[src/rtl/victim_writeback_if.sv]
// Eviction, memory-write and snoop signals between the victim buffer controller and the
// victim writeback block.
interface victim_writeback_if #(
  parameter int unsigned ADDR_W = 14,
  parameter int unsigned DATA_W = 64
);
  logic                     evict_req;
  logic                     evict_ready;
  logic [ADDR_W+DATA_W+1:0] victimEv_data;
  logic                     roll;
  logic                     evict_done;
  logic                     mem_wr_req;
  logic [ADDR_W-1:0]        mem_addr;
  logic [DATA_W-1:0]        mem_wdata;
  logic                     mem_wr_ack;
  logic [ADDR_W-1:0]        snoop_addr;
  logic                     snoop_hit;
  logic                     q_empty;
  logic                     q_full;

  modport slave (
    input  evict_req, victimEv_data, mem_wr_ack, snoop_addr,
    output evict_ready, roll, evict_done, mem_wr_req, mem_addr, mem_wdata, snoop_hit,
           q_empty, q_full
  );

  modport master (
    output evict_req, victimEv_data, mem_wr_ack, snoop_addr,
    input  evict_ready, roll, evict_done, mem_wr_req, mem_addr, mem_wdata, snoop_hit,
           q_empty, q_full
  );
endinterface

[src/rtl/victim_writeback.sv]
// Queues dirty lines evicted from the victim buffer and writes them back to memory in order;
// clean or invalid lines are dropped. Snoops queued addresses for read-after-evict hazards.
module victim_writeback #(
  parameter int unsigned DEPTH  = 2,
  parameter int unsigned ADDR_W = 14,
  parameter int unsigned DATA_W = 64
) (
  input logic               clk,
  input logic               rst,
  victim_writeback_if.slave bus
);
  localparam int unsigned PtrW = $clog2(DEPTH);
  localparam int unsigned CntW = PtrW + 1;
  localparam int unsigned VBit = ADDR_W + DATA_W + 1;
  localparam int unsigned DBit = ADDR_W + DATA_W;
  localparam logic [CntW-1:0] FullCnt = CntW'(DEPTH);

  typedef enum logic [0:0] {StIdle, StReq} state_e;

  logic [ADDR_W-1:0] addr_q [DEPTH];
  logic [DATA_W-1:0] data_q [DEPTH];

  logic [PtrW-1:0]   head_q, head_d, tail_q, tail_d;
  logic [CntW-1:0]   count_q, count_d;
  logic              roll_q, roll_d;
  state_e            state_q, state_d;
  logic              req_q, req_d;
  logic [ADDR_W-1:0] mem_addr_q, mem_addr_d;
  logic [DATA_W-1:0] mem_wdata_q, mem_wdata_d;

  logic q_full, q_empty, ready, accept, push, pop, hit;

  always_comb begin
    q_full  = (count_q == FullCnt);
    q_empty = (count_q == '0);
    // Blocking accepts during roll lets the buffer advance its pointer first.
    ready   = !q_full && !roll_q;
    accept  = bus.evict_req && ready;
    push    = accept && bus.victimEv_data[VBit] && bus.victimEv_data[DBit];
    roll_d  = accept;

    state_d     = state_q;
    req_d       = req_q;
    mem_addr_d  = mem_addr_q;
    mem_wdata_d = mem_wdata_q;
    pop         = 1'b0;
    unique case (state_q)
      StIdle: begin
        if (!q_empty) begin
          mem_addr_d  = addr_q[head_q];
          mem_wdata_d = data_q[head_q];
          req_d       = 1'b1;
          state_d     = StReq;
        end
      end
      StReq: begin
        if (bus.mem_wr_ack) begin
          pop     = 1'b1;
          req_d   = 1'b0;
          state_d = StIdle;
        end
      end
      default: state_d = StIdle;
    endcase

    head_d  = head_q + PtrW'(pop);
    tail_d  = tail_q + PtrW'(push);
    count_d = count_q + CntW'(push) - CntW'(pop);
  end

  // Entry i is occupied when its distance from the head is below the count.
  always_comb begin
    logic [PtrW-1:0] rel;
    rel = '0;
    hit = 1'b0;
    for (int unsigned i = 0; i < DEPTH; i++) begin
      rel = PtrW'(i) - head_q;
      if (({1'b0, rel} < count_q) && (addr_q[i] == bus.snoop_addr)) begin
        hit = 1'b1;
      end
    end
  end

  always_ff @(posedge clk) begin
    if (push) begin
      addr_q[tail_q] <= bus.victimEv_data[DBit-1:DATA_W];
      data_q[tail_q] <= bus.victimEv_data[DATA_W-1:0];
    end
  end

  always_ff @(posedge clk or negedge rst) begin
    if (!rst) begin
      head_q      <= '0;
      tail_q      <= '0;
      count_q     <= '0;
      roll_q      <= 1'b0;
      state_q     <= StIdle;
      req_q       <= 1'b0;
      mem_addr_q  <= '0;
      mem_wdata_q <= '0;
    end else begin
      head_q      <= head_d;
      tail_q      <= tail_d;
      count_q     <= count_d;
      roll_q      <= roll_d;
      state_q     <= state_d;
      req_q       <= req_d;
      mem_addr_q  <= mem_addr_d;
      mem_wdata_q <= mem_wdata_d;
    end
  end

  assign bus.evict_ready = ready;
  assign bus.roll        = roll_q;
  assign bus.evict_done  = roll_q;
  assign bus.mem_wr_req  = req_q;
  assign bus.mem_addr    = mem_addr_q;
  assign bus.mem_wdata   = mem_wdata_q;
  assign bus.snoop_hit   = hit;
  assign bus.q_empty     = q_empty;
  assign bus.q_full      = q_full;
endmodule
[src/flat_wrapper.sv]
// flat-port wrapper written by rule: the top's interface ports become plain ports
module victim_writeback_flat 
#(
  parameter int unsigned DEPTH  = 2,
  parameter int unsigned ADDR_W = 14,
  parameter int unsigned DATA_W = 64
)
  (clk, rst, bus_evict_req, bus_victimEv_data, bus_mem_wr_ack, bus_snoop_addr, bus_evict_ready, bus_roll, bus_evict_done, bus_mem_wr_req, bus_mem_addr, bus_mem_wdata, bus_snoop_hit, bus_q_empty, bus_q_full);
  victim_writeback_if #(.ADDR_W(ADDR_W), .DATA_W(DATA_W)) bus_i ();
  input logic clk;
  input logic rst;
  input wire logic [$bits(bus_i.evict_req)-1:0] bus_evict_req;
  input wire logic [$bits(bus_i.victimEv_data)-1:0] bus_victimEv_data;
  input wire logic [$bits(bus_i.mem_wr_ack)-1:0] bus_mem_wr_ack;
  input wire logic [$bits(bus_i.snoop_addr)-1:0] bus_snoop_addr;
  output wire logic [$bits(bus_i.evict_ready)-1:0] bus_evict_ready;
  output wire logic [$bits(bus_i.roll)-1:0] bus_roll;
  output wire logic [$bits(bus_i.evict_done)-1:0] bus_evict_done;
  output wire logic [$bits(bus_i.mem_wr_req)-1:0] bus_mem_wr_req;
  output wire logic [$bits(bus_i.mem_addr)-1:0] bus_mem_addr;
  output wire logic [$bits(bus_i.mem_wdata)-1:0] bus_mem_wdata;
  output wire logic [$bits(bus_i.snoop_hit)-1:0] bus_snoop_hit;
  output wire logic [$bits(bus_i.q_empty)-1:0] bus_q_empty;
  output wire logic [$bits(bus_i.q_full)-1:0] bus_q_full;
  assign bus_i.evict_req = bus_evict_req;
  assign bus_i.victimEv_data = bus_victimEv_data;
  assign bus_i.mem_wr_ack = bus_mem_wr_ack;
  assign bus_i.snoop_addr = bus_snoop_addr;
  assign bus_evict_ready = bus_i.evict_ready;
  assign bus_roll = bus_i.roll;
  assign bus_evict_done = bus_i.evict_done;
  assign bus_mem_wr_req = bus_i.mem_wr_req;
  assign bus_mem_addr = bus_i.mem_addr;
  assign bus_mem_wdata = bus_i.mem_wdata;
  assign bus_snoop_hit = bus_i.snoop_hit;
  assign bus_q_empty = bus_i.q_empty;
  assign bus_q_full = bus_i.q_full;
  victim_writeback #(.DEPTH(DEPTH), .ADDR_W(ADDR_W), .DATA_W(DATA_W)) u_core (.clk(clk), .rst(rst), .bus(bus_i));
endmodule
[config.mk]
export PLATFORM = ihp-sg13g2
export DESIGN_NAME = victim_writeback_flat
export DESIGN_NICKNAME = d
export VERILOG_FILES = /design/src/rtl/victim_writeback_if.sv /design/src/rtl/victim_writeback.sv /design/src/flat_wrapper.sv
export SDC_FILE = /design/constraint.sdc
export NUM_CORES = 1
export LEC_CHECK = 0
export BUFFER_PORTS_ARGS = -buffer_cell sg13g2_buf_2
export CORE_UTILIZATION = 45
export CTS_CLUSTER_SIZE = 4
export DETAILED_ROUTE_END_ITERATION = 16
export GPL_ROUTABILITY_DRIVEN = 0
export PLACE_DENSITY = 0.78
export SYNTH_ARGS = -nofsm -noshare
export SYNTH_HDL_FRONTEND = slang
export SYNTH_SLANG_ARGS = --single-unit
export TNS_END_PERCENT = 100
[constraint.sdc]
create_clock -name clk -period 3.3 [get_ports clk]
set_input_delay 0 -clock clk [delete_from_list [all_inputs] [get_ports clk]]
set_output_delay 0 -clock clk [all_outputs]
set_load 0.01 [all_outputs]
==> summary.txt, run 1 <==
Status
  – Status: finished, violations left
  – Failing checks: max-fanout violations

Clocking
  – CTS buffer count: 78
  – Worst-Skew Late Latency: 0.38 ns
  – Post-CTS Setup Bufs: 0
  – Root buf cell: buf_8
  – Clock sink total: 241
  – CTS Buffer Depth: 3
  – Clock Pin Slew Worst Setup and Hold Paths: 0.02 ns
  – TritonCTS clock tree: built
  – # H-tree levels: 4

Setup path
  – CP arrival: 2.23 ns
  – R2r setup slk: 1.41 ns
  – CP Max Fanout: 8
  – CP Capture Type: flip-flop
  – Setup Crit Path Kind: primary input to flip-flop
  – CP Data Required Time: 3.56 ns
  – CP Launch Type: primary input

Synthesis
  – Seq cells post-synth: 241
  – Largest family of logic cells by synthesized area: multiplexers
  – Yosys Warn Count: 1
  – Syn Inst Count: 833
  – Area fraction in compound gates after synthesis: 7.83%
  – Seq/Total Area, Yosys: 62.4%
  – Post-synthesis simple-gate area fraction: 8.04%
  – Post-synthesis mux area share: 15.0%
  – XOR/XNOR share of the synthesized area: 2.53%
  – Post-Syn Area: 18900 um2
  – Yosys cell types: 23
  – Mean Syn Cell Area: 22.7 um2

Finish
  – Nets: 1466
  – Share of layout cells above drive strength 1: 19.8%
  – Ant. Diodes: 0
  – Commonest non-fill, non-tap cell in the layout: dfrbpq_1
  – Filler cells: 1741
  – Most frequent cells in the layout: 241 x dfrbpq_1, 187 x buf_2, 159 x a21oi_1
  – Area grow syn2layout: 40.6%

Floorplanning
  – Die area: 57600 um2
  – I/O pin count: 183
  – Tap Count: 0
  – Core area: 41000 um2
  – Chip height: 240 um
  – Initial core utilization: 46.2%
  – Die Width: 240 um
  – # rows: 53

Global routing
  – Initial antenna violation count: 0
  – Total GRT Usage: 8.83%
  – First-pass GRT wire length: 59.3 mm
  – Remaining global-route overflow: 0
  – Vias in the first global route: 8237
  – Largest net degree at the start of global routing: 17

Timing
  – Final TNS setup: 0 ns
  – Tightest Pin Transition: 0.542 ns
  – Final Setup Violations: 0
  – Final hold vios: 0
  – Final Cycle Share: 59.8%
  – Slew headroom: 78.4%
  – Max-fanout violation count: 1
  – Max-slew violations: 0
  – Final critical-path required period: 1.97 ns
  – FMAX: 0.506 GHz
  – Hold Slack: 0.166 ns
  – Skew final: 0.00485 ns
  – Unrepaired setup endpoints after global routing: false

Route
  – Final wirelength: 38.1 mm
  – Via density: 5.52
  – Antenna viol nets, final: 0
  – Mean routed wirelength per cell: 27.8 um
  – DRC: 0
  – DR pass1 iterations: 4
  – DR iter-0 viols: 340
  – Vias: 7569

Power and ir drop
  – Power Dens Cells: 526 nW/um2
  – Leak: 1170 nW
  – Maximum VDD drop: 5.36 mV

Placement
  – PortBufs: 182
  – Post-DP HPWL: 26.5 mm

Min path
  – Worst min-delay path class: primary input to flip-flop

Flow run
  – Max-Cap Viols: 0
[worst max-delay path, cell delays in order]
cell           delay [ns]
dlygate4sd3_1        0.34
buf_2                0.07
nand2_1              0.04
dlygate4sd3_1        0.40
nor4_2               0.23
nor2b_2              0.24
buf_1                0.24
buf_2                0.21
buf_1                0.24
mux2_1               0.21
[synth_stat cells]
library cell	n	area share, %
dfrbpq_1	241	62
a21oi_1	159	7.6
mux2_1	156	15
nor2_1	81	3.1
nor2b_1	79	3.8
buf_1	36	1.4
xor2_1	21	1.6
xnor2_1	12	0.92
buf_8	8	1.0
buf_4	7	0.54
buf_16	5	1.2
nor4_1	5	0.29
inv_1	3	0.086
nand2_1	3	0.12
nand4_1	3	0.17
nor3_1	3	0.14
a22oi_1	2	0.11
nand2b_1	2	0.096
nor2b_2	2	0.13
o21ai_1	2	0.096
nor4_2	1	0.12
or4_1	1	0.077
tiehi	1	0.038
[cells by family after synthesis]
logic type,count (synthesis)
AO/OA/AOI/OAI,163
XOR/XNOR,33
buffers and inverters,59
flip-flops,241
multiplexers,156
other,1
AND/OR/NAND/NOR,180
[power by group]
part	internal, W	switching (W)
Sequential	0.00595	0.000558
Clock	0.00353	0.00122
Combinational	0.00142	0.00131
Total	0.0109	0.00309
[metal layers]
layer / share of wire [%] / track usage [%] / wire length (um) / up-vias
Metal5: 0.0053 / 0 / 2 / -
Metal4: 1.8 / 0.106 / 689 / 2
Metal1: - / - / - / 3989
Metal2: 54 / 21.9 / 20500 / 3472
Metal3: 44 / 14.1 / 16800 / 106
[state kept, by name, summed over array words and instances, names as in the netlist]
signal / flops
u_core.addr_q: 28
u_core.count_q: 2
u_core.data_q: 128
u_core.bus.mem_addr: 14
u_core.bus.mem_wdata: 64
u_core.state_q: 1
u_core.head_q: 1
u_core.bus.mem_wr_req: 1
u_core.tail_q: 1
u_core.bus.evict_done: 1
[stage by stage]
step           instances  power, W  area (um2)  utilization (%)  worst slack [ns]
2_1_floorplan        988   0.00812       20000                -              2.05
3_3_place_gp        1205   0.00902       21600             52.7              1.44
3_5_place_dp        1205   0.00912       21600             52.7              1.34
4_1_cts             1371    0.0140       26600             65.0              1.30
5_1_grt             1371    0.0146       26600             65.0              1.16
6_report            1371    0.0140       26600             65.0              1.33
[area by class of cell]
cell class / count / area (um2) / area share [%]
Sequential cell: 241 / 11800 / 44.4
Multi-Input combinational cell: 532 / 6310 / 23.7
Timing Repair Buffer: 356 / 3680 / 13.8
Clock buffer: 81 / 3650 / 13.7
Tie cell: 156 / 1130 / 4.26
Inverter: 3 / 16.3 / 0.0614
Clock inverter: 2 / 12.7 / 0.0477
[what timing repair did]
| item | CTS | global route |
|---|---|---|
| endpoints found under the hold margin | 165 | 0 |
| gates resized for setup | 0 | 0 |
| hold buffers | 83 | 0 |
[final timing paths]
check,from,endpoint,cells past startpoint
max,bus_victimEv_data[79],u_core.data_q[0][15]$_DFFE_PP_,10
min,bus_mem_wr_ack,u_core.state_q$_DFF_PN0_,3
max reg2reg,u_core.count_q[1]$_DFF_PN0_,u_core.data_q[0][15]$_DFFE_PP_,7
min reg2reg,u_core.bus.mem_wdata[3]$_DFFE_PN0P_,u_core.bus.mem_wdata[3]$_DFFE_PN0P_,2
max in group asynchronous,rst,u_core.bus.mem_addr[2]$_DFFE_PN0P_,5
min in group asynchronous,rst,u_core.bus.mem_wdata[59]$_DFFE_PN0P_,2
No activity file was read; power rests on OpenSTA's default activity.
==> inputs of run 2 (changes only) <==
--- a/config.mk
+++ b/config.mk
@@ -10,7 +10,7 @@
 export CTS_CLUSTER_SIZE = 4
 export DETAILED_ROUTE_END_ITERATION = 16
 export GPL_ROUTABILITY_DRIVEN = 0
-export PLACE_DENSITY = 0.78
+export PLACE_DENSITY = 0.8
 export SYNTH_ARGS = -nofsm -noshare
 export SYNTH_HDL_FRONTEND = slang
 export SYNTH_SLANG_ARGS = --single-unit
==> constraint.sdc (replaced) <==
create_clock -name clk -period 1.65 [get_ports clk]
set_input_delay 0 -clock clk [delete_from_list [all_inputs] [get_ports clk]]
set_output_delay 0 -clock clk [all_outputs]
set_load 0.01 [all_outputs]
==> summary.txt, run 2 (synthesized netlist as in run 1, its figures left out) <==
Floorplanning
  – I/O pin count: 183
  – Core area: 41000 um2
  – Chip height: 240 um
  – Initial core utilization: 46.2%
  – Die area: 57600 um2
  – Die Width: 240 um
  – Tap Count: 0
  – # rows: 53

Placement
  – Post-DP HPWL: 26.6 mm
  – Placed Cells: 1222
  – PortBufs: 182
  – Placed cell areas: 21800 um2

Finish
  – Ant. Diodes: 0
  – Commonest non-fill, non-tap cell in the layout: dfrbpq_1
  – Filler cells: 1716
  – Share of layout cells above drive strength 1: 20.5%
  – Max reg flops: 128
  – Area grow syn2layout: 41.5%
  – Nets: 1481
  – Final core occ: 65.3%
  – Final instance area: 26800 um2
  – Final Non-Filler Cells: 1386
  – Largest Register: u_core.data_q
  – Most frequent cells in the layout: 241 x dfrbpq_1, 195 x buf_2, 159 x a21oi_1

Timing
  – Final Cycle Share: 87.8%
  – Skew final: 0.00772 ns
  – FMAX: 0.690 GHz
  – Max-fanout violation count: 1
  – Hold Slack: 0.0363 ns
  – Tightest Pin Transition: 0.278 ns
  – Final hold vios: 0
  – Unrepaired setup endpoints after global routing: false
  – Final Setup Violations: 0
  – Slew headroom: 88.9%
  – Max-slew violations: 0
  – Final critical-path required period: 1.45 ns
  – Final TNS setup: 0 ns

Route
  – Final wirelength: 39.4 mm
  – DR iter-0 viols: 388
  – Via density: 5.48
  – Antenna viol nets, final: 0
  – Mean routed wirelength per cell: 28.4 um
  – DRC: 0
  – DR pass1 iterations: 4
  – Vias: 7590

Setup path
  – Cell chain of the critical path: nor2b_2 > nor4_2 > buf_1 > nand2_1 > buf_2 > buf_1 > mux2_1
  – CP Data Required Time: 1.91 ns
  – Largest stage delay on the critical path: 0.27 ns
  – CP Max Fanout: 8
  – CP Capture Type: flip-flop
  – RR Startpoint: u_core.count_q[1]$_DFF_PN0_
  – Most frequent CP cell: buf_1
  – Setup Crit Path Kind: flip-flop to flip-flop
  – CP max stage cell: buf_1
  – CP Launch Type: flip-flop
  – CP arrival: 1.71 ns
  – Reg2reg path depth: 7
  – R2r setup slk: 0.20 ns
  – R2R Path End: u_core.data_q[1][32]$_DFFE_PP_

Clocking
  – TritonCTS clock tree: built
  – Post-CTS Setup Bufs: 0
  – Post-CTS Resized: 0
  – Worst-Skew Late Latency: 0.39 ns
  – Clock sink total: 241
  – CTS Buffer Depth: 3
  – Root buf cell: buf_8
  – Clock Pin Slew Worst Setup and Hold Paths: 0.02 ns
  – # H-tree levels: 4
  – CTS buffer count: 78

Global routing
  – Remaining global-route overflow: 0
  – First-pass GRT wire length: 60.0 mm
  – Total GRT Usage: 9.09%
  – Initial antenna violation count: 0
  – Vias in the first global route: 8206
  – Largest net degree at the start of global routing: 17

Power and ir drop
  – Leak: 1170 nW
  – Power Dens Cells: 1050 nW/um2
  – Maximum VDD drop: 15.6 mV

Min path
  – Hold-critical path depth: 5
  – Hold Crit Endpoint: u_core.tail_q$_DFF_PN0_
  – Hold Path Origin: bus_victimEv_data[78]
  – Worst min-delay path class: primary input to flip-flop

Status
  – Failing checks: max-fanout violations
  – Status: finished, violations left

Flow run
  – Max-Cap Viols: 0
[run 2: area by class of cell]
class,instances,area (um2),area share (%)
timing repair buffer,371,3840,14.3
multi-input combinational,532,6310,23.6
tie,156,1130,4.23
sequential,241,11800,44.1
clock inverter,2,12.7,0.0474
clock buffer,81,3650,13.6
inverter,3,16.3,0.0610
[run 2: metal layers]
metal	vias up	wire, um	track usage [%]
Metal4	0	722	0.159
Metal5	-	0	0
Metal1	4022	-	-
Metal2	3438	21800	23.1
Metal3	130	16800	14.1
[run 2: worst max path at each step]
stage                                                end                         from  cells after the start
final                     u_core.data_q[1][32]$_DFFE_PP_  u_core.count_q[1]$_DFF_PN0_                      7
after global routing      u_core.data_q[1][32]$_DFFE_PP_  u_core.count_q[1]$_DFF_PN0_                      7
after floorplan            u_core.addr_q[0][1]$_DFFE_PP_  u_core.count_q[1]$_DFF_PN0_                      8
after CTS                 u_core.data_q[1][32]$_DFFE_PP_  u_core.count_q[1]$_DFF_PN0_                      7
after detailed placement  u_core.data_q[1][32]$_DFFE_PP_  u_core.count_q[1]$_DFF_PN0_                      7
after global placement    u_core.data_q[0][58]$_DFFE_PP_  u_core.count_q[1]$_DFF_PN0_                      5
[run 2: where the power goes]
part           total [W]  switching, W  internal [W]
registers         0.0130       0.00112        0.0119
logic            0.00562       0.00269       0.00293
clock network    0.00953       0.00247       0.00706
total             0.0282       0.00628        0.0219
[run 2: per-stage QoR]
stage / total power, W / setup slack [ns]
after global placement: 0.0181 / 0.280
after CTS: 0.0281 / 0.201
after detailed placement: 0.0183 / 0.218
after global routing: 0.0293 / 0.0904
final: 0.0282 / 0.201
after floorplan: 0.0162 / 0.402
[run 2: timing repair]
item | 4_1_cts | 5_1_grt
endpoints found under the setup margin | 0 | 0
hold buffers | 81 | 0
hold endpoints to repair | 165 | 0
[run 2: worst max-delay path, delay by kind of cell (launching register included)]
kind | cells | cell delay [ns]
buffers and inverters | 3 | 0.52
DFF | 1 | 0.25
muxes | 1 | 0.23
and+or+nand+nor | 3 | 0.33
==> inputs of run 3 (changes only) <==
--- a/config.mk
+++ b/config.mk
@@ -5,12 +5,14 @@
 export SDC_FILE = /design/constraint.sdc
 export NUM_CORES = 1
 export LEC_CHECK = 0
-export BUFFER_PORTS_ARGS = -buffer_cell sg13g2_buf_2
-export CORE_UTILIZATION = 45
+export CELL_PAD_IN_SITES_DETAIL_PLACEMENT = 2
+export CELL_PAD_IN_SITES_GLOBAL_PLACEMENT = 2
+export CORE_UTILIZATION = 40
 export CTS_CLUSTER_SIZE = 4
 export DETAILED_ROUTE_END_ITERATION = 16
-export GPL_ROUTABILITY_DRIVEN = 0
-export PLACE_DENSITY = 0.8
+export DONT_BUFFER_PORTS = 1
+export GPL_ROUTABILITY_DRIVEN = 1
+export PLACE_DENSITY = 0.88
 export SYNTH_ARGS = -nofsm -noshare
 export SYNTH_HDL_FRONTEND = slang
 export SYNTH_SLANG_ARGS = --single-unit
==> summary.txt, run 3 (synthesized netlist as in run 1, its figures left out) <==
Clocking
  – Post-CTS Setup Bufs: 0
  – Worst-Skew Late Latency: 0.39 ns
  – CTS Buffer Depth: 3
  – CTS buffer count: 78
  – TritonCTS clock tree: built
  – Clock Pin Slew Worst Setup and Hold Paths: 0.02 ns
  – # H-tree levels: 4
  – Root buf cell: buf_8
  – Clock sink total: 241

Power and ir drop
  – Total power: 0.0284 W
  – Power Dens Cells: 1130 nW/um2
  – Leak: 1580 nW
  – Maximum VDD drop: 14.1 mV

Status
  – Failing checks: max-fanout violations
  – Status: finished, violations left

Route
  – DR iter-0 viols: 482
  – Vias: 7670
  – DR pass1 iterations: 4
  – Antenna viol nets, final: 0
  – Via density: 6.43
  – DRC: 0
  – Final wirelength: 50.9 mm
  – Mean routed wirelength per cell: 42.7 um

Setup path
  – R2r setup slk: 0.11 ns
  – Crit path capture: u_core.data_q[1][57]$_DFFE_PP_
  – CP Launch Type: primary input
  – Setup Crit Path Kind: primary input to flip-flop
  – CP Data Required Time: 1.90 ns
  – CP arrival: 1.83 ns
  – Worst setup startpoint: bus_victimEv_data[79]
  – Reg2reg path depth: 8
  – CP Max Fanout: 8
  – R2R Path End: u_core.bus.mem_wdata[49]$_DFFE_PN0P_
  – CP Capture Type: flip-flop
  – RR Startpoint: u_core.count_q[0]$_DFF_PN0_

Timing
  – Tightest Pin Transition: 0.285 ns
  – Max-slew violations: 0
  – Slew headroom: 88.6%
  – Skew final: 0.00742 ns
  – Final Cycle Share: 95.4%
  – Max-fanout violation count: 3
  – FMAX: 0.636 GHz
  – Final hold vios: 0
  – Final TNS setup: 0 ns
  – Final critical-path required period: 1.57 ns
  – Final Setup Violations: 0

Finish
  – Area grow syn2layout: 33.2%
  – Ant. Diodes: 0
  – Share of layout cells above drive strength 1: 9.05%
  – Seq. cell area: 11800 um2
  – Final Non-Filler Cells: 1193
  – Max reg flops: 128
  – Final core occ: 53.9%
  – Area of the multi-input gates: 6310 um2
  – Largest Register: u_core.data_q
  – Nets: 1288
  – Most frequent cells in the layout: 241 x dfrbpq_1, 159 x a21oi_1, 156 x mux2_1, 156 x tiehi
  – Commonest non-fill, non-tap cell in the layout: dfrbpq_1
  – Filler cells: 2520

Floorplanning
  – Die area: 63800 um2
  – # rows: 57
  – Die Width: 252 um
  – Initial core utilization: 40.5%
  – Core area: 46700 um2
  – I/O pin count: 183
  – Tap Count: 0
  – Chip height: 252 um

Placement
  – Post-DP HPWL: 28.6 mm
  – PortBufs: 0
  – GPL Wtd Cong: 0.536
  – Placed Cells: 1024

Global routing
  – Largest net degree at the start of global routing: 86
  – Metal2 usage: 27.4%
  – Remaining global-route overflow: 0
  – Global routing usage on Metal4: 0.0271%
  – Initial antenna violation count: 0
  – GRT Max-Usage Layer: Metal2
  – Grt Metal3 use: 14.1%
  – Total GRT Usage: 10.0%
  – First-pass GRT wire length: 72.0 mm
  – Vias in the first global route: 8342

Flow run
  – Max-Cap Viols: 0

Min path
  – Worst min-delay path class: primary input to flip-flop
[run 3: how the worst min path moves through the flow]
stage,startpoint,end,cells past startpoint
floorplan,bus_mem_wr_ack,u_core.state_q$_DFF_PN0_,1
global placement,bus_mem_wr_ack,u_core.state_q$_DFF_PN0_,1
detailed placement,bus_mem_wr_ack,u_core.state_q$_DFF_PN0_,1
CTS,rst,u_core.bus.mem_wdata[51]$_DFFE_PN0P_,0
global route,bus_victimEv_data[56],u_core.data_q[0][56]$_DFFE_PP_,2
finish,bus_victimEv_data[56],u_core.data_q[0][56]$_DFFE_PP_,2
[run 3: critical path, stage by stage]
cell	delay, ns
dlygate4sd3_1	0.35
nand2_1	0.06
dlygate4sd3_1	0.42
nor4_2	0.13
buf_1	0.16
nand2_1	0.11
buf_1	0.19
buf_2	0.20
mux2_1	0.20
[run 3: repair_timing]
action,CTS,global route
hold buffers,82,4
resized for setup,0,3
setup endpoints to repair,0,18
endpoints found under the hold margin,248,55
[run 3: metrics by stage]
step / hold WS (ns) / setup slack [ns] / instance area, um2
finish: 0.128 / 0.0765 / 25200
global route: 0.0972 / -0.0124 / 25200
CTS: -0.287 / 0.0370 / 25000
detailed placement: 0.0870 / 0.160 / 20000
global placement: 0.0830 / 0.229 / 20000
floorplan: 0.0785 / 0.402 / 20000
[run 3: layout make-up]
cell class / count / area share (%)
Sequential cell: 241 / 46.8
Multi-Input combinational cell: 532 / 25.0
Clock buffer: 81 / 14.5
Timing Repair Buffer: 178 / 9.01
Tie cell: 156 / 4.49
Inverter: 3 / 0.0648
Clock inverter: 2 / 0.0504
[run 3: layer usage]
layer	wire [um]	vias up	part of all wire, %
Metal1	-	3650	-
Metal2	29900	3879	59
Metal3	20100	141	39
Metal4	977	0	1.9
Metal5	0	-	0
[run 3: where the power goes]
part           switching, W  internal [W]  total, W
clock network       0.00269       0.00706   0.00976
logic               0.00271       0.00240   0.00511
registers           0.00166        0.0119    0.0136
